$ cat src/rtl/branch_predictor.sv
// branch_predictor: direct-mapped BTB with per-entry saturating counters and branch/mispredict statistics
module branch_predictor #(
  parameter int XLEN    = 32,
  parameter int ENTRIES = 16,
  parameter int CTR_W   = 2
) (
  input  logic            clk_i,
  input  logic            rst_i,
  input  logic [XLEN-1:0] pc_i,
  output logic            predict_taken_o,
  output logic [XLEN-1:0] predict_target_o,
  input  logic            update_valid_i,
  input  logic [XLEN-1:0] update_pc_i,
  input  logic            update_taken_i,
  input  logic [XLEN-1:0] update_target_i,
  input  logic            update_pred_taken_i,
  input  logic [XLEN-1:0] update_pred_target_i,
  input  logic            clear_i,
  output logic            mispredict_o,
  output logic [31:0]     branch_cnt_o,
  output logic [31:0]     mispredict_cnt_o
);
  localparam int IDX_W = $clog2(ENTRIES);
  localparam int TAG_W = XLEN - IDX_W - 2;
  localparam logic [CTR_W-1:0] CTR_WT  = CTR_W'(1) << (CTR_W - 1);
  localparam logic [CTR_W-1:0] CTR_WNT = CTR_WT - CTR_W'(1);
  localparam logic [CTR_W-1:0] CTR_MAX = '1;

  logic             valid_q  [ENTRIES];
  logic [TAG_W-1:0] tag_q    [ENTRIES];
  logic [XLEN-1:0]  target_q [ENTRIES];
  logic [CTR_W-1:0] ctr_q    [ENTRIES];
  logic [31:0]      branch_cnt_q, mispredict_cnt_q;

  logic [IDX_W-1:0] l_idx, u_idx;
  logic [TAG_W-1:0] l_tag, u_tag;
  logic             l_hit, u_hit, u_write;
  logic [CTR_W-1:0] u_ctr, u_ctr_d;
  logic             unused_pc_lsbs;

  assign l_idx = pc_i[IDX_W+1:2];
  assign l_tag = pc_i[XLEN-1:IDX_W+2];
  assign u_idx = update_pc_i[IDX_W+1:2];
  assign u_tag = update_pc_i[XLEN-1:IDX_W+2];
  assign unused_pc_lsbs = ^{pc_i[1:0], update_pc_i[1:0]};

  // Lookup reads the table as it stands before this cycle's edge (no bypass).
  always_comb begin
    l_hit            = valid_q[l_idx] && (tag_q[l_idx] == l_tag);
    predict_taken_o  = l_hit && ctr_q[l_idx][CTR_W-1];
    predict_target_o = predict_taken_o ? target_q[l_idx] : pc_i + XLEN'(4);
  end

  // Next counter value for the resolved branch; a taken miss allocates weakly taken.
  always_comb begin
    u_hit   = valid_q[u_idx] && (tag_q[u_idx] == u_tag);
    u_ctr   = ctr_q[u_idx];
    u_write = update_valid_i && (u_hit || update_taken_i);
    u_ctr_d = !u_hit ? CTR_WT :
              update_taken_i ? ((u_ctr == CTR_MAX) ? u_ctr : u_ctr + CTR_W'(1)) :
              ((u_ctr == '0) ? u_ctr : u_ctr - CTR_W'(1));
    mispredict_o = update_valid_i &&
                   ((update_pred_taken_i != update_taken_i) ||
                    (update_taken_i && update_pred_taken_i && (update_pred_target_i != update_target_i)));
  end

  // Table state: clear overrides a same-cycle update; a not-taken miss leaves the slot alone.
  always_ff @(posedge clk_i or negedge rst_i) begin
    if (!rst_i) begin
      for (int i = 0; i < ENTRIES; i++) begin
        valid_q[i]  <= 1'b0;
        tag_q[i]    <= '0;
        target_q[i] <= '0;
        ctr_q[i]    <= CTR_WNT;
      end
    end else if (clear_i) begin
      for (int i = 0; i < ENTRIES; i++) begin
        valid_q[i] <= 1'b0;
        ctr_q[i]   <= CTR_WNT;
      end
    end else if (u_write) begin
      valid_q[u_idx]  <= 1'b1;
      tag_q[u_idx]    <= u_tag;
      target_q[u_idx] <= update_taken_i ? update_target_i : target_q[u_idx];
      ctr_q[u_idx]    <= u_ctr_d;
    end
  end

  // Saturating statistics; counted even when clear drops the table update.
  always_ff @(posedge clk_i or negedge rst_i) begin
    if (!rst_i) begin
      branch_cnt_q     <= '0;
      mispredict_cnt_q <= '0;
    end else begin
      if (update_valid_i && !(&branch_cnt_q)) branch_cnt_q <= branch_cnt_q + 32'd1;
      if (mispredict_o && !(&mispredict_cnt_q)) mispredict_cnt_q <= mispredict_cnt_q + 32'd1;
    end
  end

  assign branch_cnt_o     = branch_cnt_q;
  assign mispredict_cnt_o = mispredict_cnt_q;
endmodule

$ cat config.mk
export PLATFORM = ihp-sg13g2
export DESIGN_NAME = branch_predictor
export DESIGN_NICKNAME = d
export VERILOG_FILES = /design/src/rtl/branch_predictor.sv
export SDC_FILE = /design/constraint.sdc
export NUM_CORES = 2
export LEC_CHECK = 0
export ABC_AREA = 1
export BUFFER_PORTS_ARGS = -buffer_cell sg13g2_buf_2
export CELL_PAD_IN_SITES_DETAIL_PLACEMENT = 1
export CELL_PAD_IN_SITES_GLOBAL_PLACEMENT = 1
export CORE_ASPECT_RATIO = 2
export CORE_MARGIN = 20
export CORE_UTILIZATION = 25
export CTS_CLUSTER_DIAMETER = 50
export DETAILED_ROUTE_END_ITERATION = 6
export PLACE_DENSITY = 0.57
export SYNTH_ARGS = -nofsm -noshare
export SYNTH_HDL_FRONTEND = slang
export SYNTH_SLANG_ARGS = --single-unit
$ cat constraint.sdc
create_clock -name clk_i -period 3.9 [get_ports clk_i]
set_clock_uncertainty 0.2 [all_clocks]
set_input_delay 0.195 -clock clk_i [delete_from_list [all_inputs] [get_ports clk_i]]
set_output_delay 0.195 -clock clk_i [all_outputs]
set_load 0.05 [all_outputs]
== Yosys cells after proc, flatten, opt, wreduce, memory -nomap -nowiden ==
Cells that the tools add are included.

* Reductions and logical operators: 19
* Bitwise operators: 4
* Muxes and demuxes: 45
* Divide/modulo/power cells: 0
* Add/sub/neg operators: 5
* Shift-type cells: 0
* Eq/ne operators: 5
* Order comparisons: 3
* Multiply operators: 0

{| class="wikitable"
|+ Operator list
! cell !! count
|-
| $bwmux 512 || 1
|-
| $bwmux 416 || 1
|-
| $mux 32 || 9
|-
| $bmux 32 s4 || 2
|-
| $bmux 26 s4 || 2
|-
| $mux 26 || 5
|-
| $demux 32 s4 || 1
|-
| $demux 26 s4 || 1
|-
| $add 32x1->32 const B || 2
|-
| $reduce_and 32->1 || 2
|-
| $eq 26x26->1 || 2
|-
| $add 32x3->32 const B || 1
|-
| $bwmux 32 || 1
|-
| $mux 16 || 2
|-
| $ne 32x32->1 || 1
|-
| $mux 2 || 9
|-
| $bmux 2 s4 || 2
|-
| $or 16x16->16 || 1
|-
| $ge 5x5->1 const B || 2
|-
| $logic_and 1x1->1 || 10
|-
| $not 4->5 || 2
|-
| $bmux 1 s4 || 2
|-
| $demux 2 s4 || 1
|-
| $lt 5x1->1 const B || 1
|-
| 12 further kinds || 18
|}

* Memories: 0
* Bits in writable memories: 0
* Logic and storage cells: 147
* Register bits: 1040
* Input port bits: 134
* Latch bits: 0
* Memory bits (read-only): 0

== Depth between registers and ports, before layout ==
* Word-level depth: 11
* Mapped depth: 26
* Mapped depth without buffers: 20

== Worst setup path after synthesis ==
Ideal clock, no wire load.

* Kind: register to register
* Start: reg mispredict_cnt_q[0], in the netlist mispredict_cnt_o[0]
* End: reg mispredict_cnt_q[29], in the netlist mispredict_cnt_o[29]
* Setup time: 0.119 ns
* Cell stages (with the launch flop): 24
* Path slack: 1.095 ns
* Clock period less this slack: 2.805 ns
* Data arrival time: 2.487 ns
* Path through: dfrbpq_1 > buf_8 > nand2_2 > nor3_2 > nand4_1 > buf_2 > nor3_2 > nand4_1 > buf_4 > nor3_2 > nand4_1 > buf_2 > nor3_2 > nand4_1 > buf_4 > nor3_2 > buf_8 > nand4_1 > buf_4 > nand2_2 > buf_8 > buf_16 > nand2_2 > nand2_1

* Word-level cells in the longest chain between the ends: 3

{| class="wikitable"
|+ Ends and longest elaborated chain
! element !! line !! source
|-
| from (decl) || 33 || <nowiki>logic [31:0] branch_cnt_q, mispredict_cnt_q;</nowiki>
|-
| from (signal assigned) || 96 || <nowiki>if (mispredict_o && !(&mispredict_cnt_q)) mispredict_cnt_q <= mispredict_cnt_q + 32'd1;</nowiki>
|-
| branches (longest 3 deep; another with $add 32x1->32) || n/a ||
|}

Several ways; the timed one is not identified.
A chain may end at the register's enable or synchronous reset.

== Worst setup path after layout ==
* Start: in update_pc_i[2]
* End: reg tag_q[326] (netlist bit)

* Word-level cells in the longest chain between the ends: 9

{| class="wikitable"
|+ Ends and longest elaborated chain
! element !! line !! source
|-
| from (decl) || 13 || <nowiki>input logic [XLEN-1:0] update_pc_i,</nowiki>
|-
| $not 4->5 (implied by the code) (*) || 56, 83 ||
|-
| $bmux 26 s4 || 56 || <nowiki>u_hit = valid_q[u_idx] && (tag_q[u_idx] == u_tag);</nowiki>
|-
| $mux 26 (implied by the code) (2 in series) || 56 ||
|-
| $eq 26x26->1 || 56 ||
|-
| $logic_and 1x1->1 || 56 ||
|-
| $logic_or 1x1->1 || 58 || <nowiki>u_write = update_valid_i && (u_hit || update_taken_i);</nowiki>
|-
| $logic_and 1x1->1 || 58 ||
|-
| $reduce_and 2->1 (no source line) || n/a ||
|-
| to (signal, indexed assignment) || 83 || <nowiki>tag_q[u_idx] <= u_tag;</nowiki>
|-
| to (decl) || 30 || <nowiki>logic [TAG_W-1:0] tag_q [ENTRIES];</nowiki>
|}

Every way passes the cells marked *; elsewhere a longest branch is shown, timed or not. The select of a mux whose other input is x is not followed.

==> flow_summary.ini <==
[critical_path]
reg2reg_to = mispredict_cnt_o[22]
end_kind = register
cp-start-kind = input pin
worstPathRequired_ns = 3.99
reg2reg_slack_ns = 0.46
reg2reg_depth = 15
crit_arrival_ns = 3.94
cp_max_fo = 8
critPathKind = input pin to register
r2r_start = mispredict_cnt_o[0]

[cells_and_area]
drive_gt1_frac = 0.124
final_nets = 8140
syn_to_final_growth_pct = 20.2
final_cell_area_um2 = 124000
final_cells = 8066

[pwr]
peakVddDrop_mv = 12.0
power_density_nw_per_um2 = 257
seqPwrFrac = 0.525
p_total_mw = 31.9
switching_share = 0.211
intPower_mw = 25.1
switchingPower_mw = 6.72
combPwrFrac = 0.100
leakage_nw = 17900
clock_power_share = 0.375

[clock_network]
insertion_delay_ns = 0.42
clk_path_buf_depth = 4
clkSinkCount = 1040
cts-htree-levels = 5
clkSlewWorstSetupHoldPaths_ns = 0.03
clockRootBuffer = buf_16
cts_tree = built
cts-buffers-inserted = 186

[global_route]
grt_max_degree = 9
grt_antenna_before_repair = 14
grt_overflow_total = 0
grt_use_total = 0.104
grt_pass1_wl_mm = 536
grt_pass1_vias = 58100

[sta]
worst_slew_pin_slew_ns = 0.719
rsz0062_at_grt = false
drv_fanout = 1
period_share = 0.987
fmax_mhz = 260
drv_slew = 0
hold_ws_ns = 0.0912
setup_viol = 0
finalHoldViolations = 0
max_slew_margin = 0.713
setup-tns-final_ns = 0
period_needed_ns = 3.85

[route]
drc = 0
wl_metal4_mm = 35.1
drtPass1Iterations = 5
routed_wl_mm = 389
dr_wl_metal3_mm = 147
viasPerCell = 7.48
first_iter_violations = 5034
highest_layer = Metal5
ant_nets = 0
wl_per_cell_um = 48.3
metal2Wirelength_mm = 207
vias = 60300

[logic_synthesis]
yosysUniqueCellTypes = 36
ys_warn_count = 1
synth_seq_cells = 1040
yosysTopAreaCell = dfrbpq_1
synth.most_common_cell = nand2_1
ys_seq_area_frac = 0.493
synth_top_flop_cell = dfrbpq_1
synth_common_cells = 1300 x nand2_1, 1180 x o21ai_1, 1040 x dfrbpq_1
postSynthCellCount = 6860
synth_nets = 6994
syn-cell-area_um2 = 103000
syn_area_per_cell_um2 = 15.1
yosys.area.top_type_share = 0.493
synth_area_leaders = dfrbpq_1 49%, o21ai_1 10%, nand2_1 9.1%

[die]
row_count = 239
ios = 232
taps = 0
coreArea_um2 = 410000
initial_utilization = 0.252
dieArea_um2 = 469000
fp.dieH_um = 949
fp.dieW_um = 495

[hold_path]
hold_depth = 2
holdPathEnd = ctr_q[18]
hold_path_startpoint = ctr_q[18]
hold_path.class = register to register

[place]
dp.cells = 7767
place_congestion = 0.550
placed_area_um2 = 113000
numPortBuffers = 229
dp_hpwl_mm = 312

[run_status]
violations = max-fanout violations
status = complete, but fails checks

[run]
drv_cap = 0
[per-layer routing]
metal,GRT usage,vias up
Metal1,-,27100
Metal2,0.275,30300
Metal5,0,-
Metal4,0.0157,38
Metal3,0.138,2881
[power by group through the flow]
| stage | combinational (mW) | sequential (mW) | clock (mW) |
|---|---|---|---|
| after floorplan | 1.72 | 16.6 | 0 |
| after global placement | 3.06 | 16.8 | 0 |
| after detailed placement | 3.14 | 16.8 | 0 |
| after CTS | 3.18 | 16.7 | 11.9 |
| after global routing | 3.50 | 16.8 | 12.4 |
| final | 3.19 | 16.7 | 11.9 |
[area by class of cell]
cell class,instances,area [um^2]
Clock buffer,216,9670
Fill cell,29500,286000
Antenna cell,2,10.9
Clock inverter,30,207
Timing Repair Buffer,1626,17600
Multi-Input combinational cell,4842,44000
Sequential cell,1040,50900
Inverter,310,1700
[state kept, by name, indices dropped and copies added, names as in the netlist]
signal	cells
branch_cnt_o	32
ctr_q	32
mispredict_cnt_o	32
tag_q	416
target_q	512
valid_q	16
[per-stage QoR]
step | util | worst slack (ns)
floorplan | - | 1.09
global placement | 0.276 | -0.204
detailed placement | 0.276 | -0.195
CTS | 0.302 | 0.0234
global route | 0.303 | 0.000901
finish | 0.303 | 0.0501
[critical path, stage by stage]
cell and delay, ns:
dlygate4sd3_1 0.35, buf_2 0.11, inv_1 0.06, nand2_2 0.07
inv_2 0.07, buf_2 0.14, buf_2 0.14, buf_1 0.16
a22oi_1 0.10, a21oi_1 0.12, nor4_1 0.34, xnor2_1 0.40
nand4_1 0.19, nor2_1 0.12, nand2_2 0.16, buf_8 0.13
nand2_1 0.03, nand2_1 0.14, buf_2 0.13, nor2_1 0.08
nand2_1 0.11, buf_8 0.12, buf_8 0.11, buf_8 0.09
buf_2 0.14, o21ai_1 0.11
[cell usage in the layout, fill, tap and decap left out, types with 221 or more instances in the layout]
cell and n:
nand2_1 1298, o21ai_1 1180, dfrbpq_1 1040, buf_1 889, a22oi_1 695, buf_2 417, nand3_1 369, inv_1 321
a21oi_1 320, nand2b_1 278, buf_16 242, nor2_1 221
[timing repair]
action | CTS | global route
setup buffers | 0 | 4
gates resized for setup | 4 | 9
hold buffers | 46 | 1
pin swaps | 0 | 1
hold endpoints to repair | 352 | 7
endpoints found under the setup margin | 12 | 217
[worst max path at each step]
stage	from	end	slack, ns	cells after the start
finish	update_pc_i[2]	tag_q[326]	0.05	26
detailed placement	update_pc_i[2]	target_q[350]	-0.19	25
global placement	pc_i[3]	predict_target_o[29]	-0.20	23
CTS	update_pc_i[2]	target_q[346]	0.02	26
global route	pc_i[3]	predict_target_o[31]	0.0009	23
floorplan	mispredict_cnt_o[0]	mispredict_cnt_o[29]	1.09	23
[kinds of logic (layout without fill, tap and decap cells)]
family	after synthesis	in the layout	share of synthesized area
and+or+nand+nor	2444	2444	0.192
DFF	1040	1040	0.493
buffers and inverters	978	2182	0.0815
muxes	9	9	0.00158
xor gates and xnor gates	81	81	0.0114
AOI/OAI and AO/OA	2308	2308	0.220
other	0	2	0
Note: power is estimated with default switching activity, not from simulation.
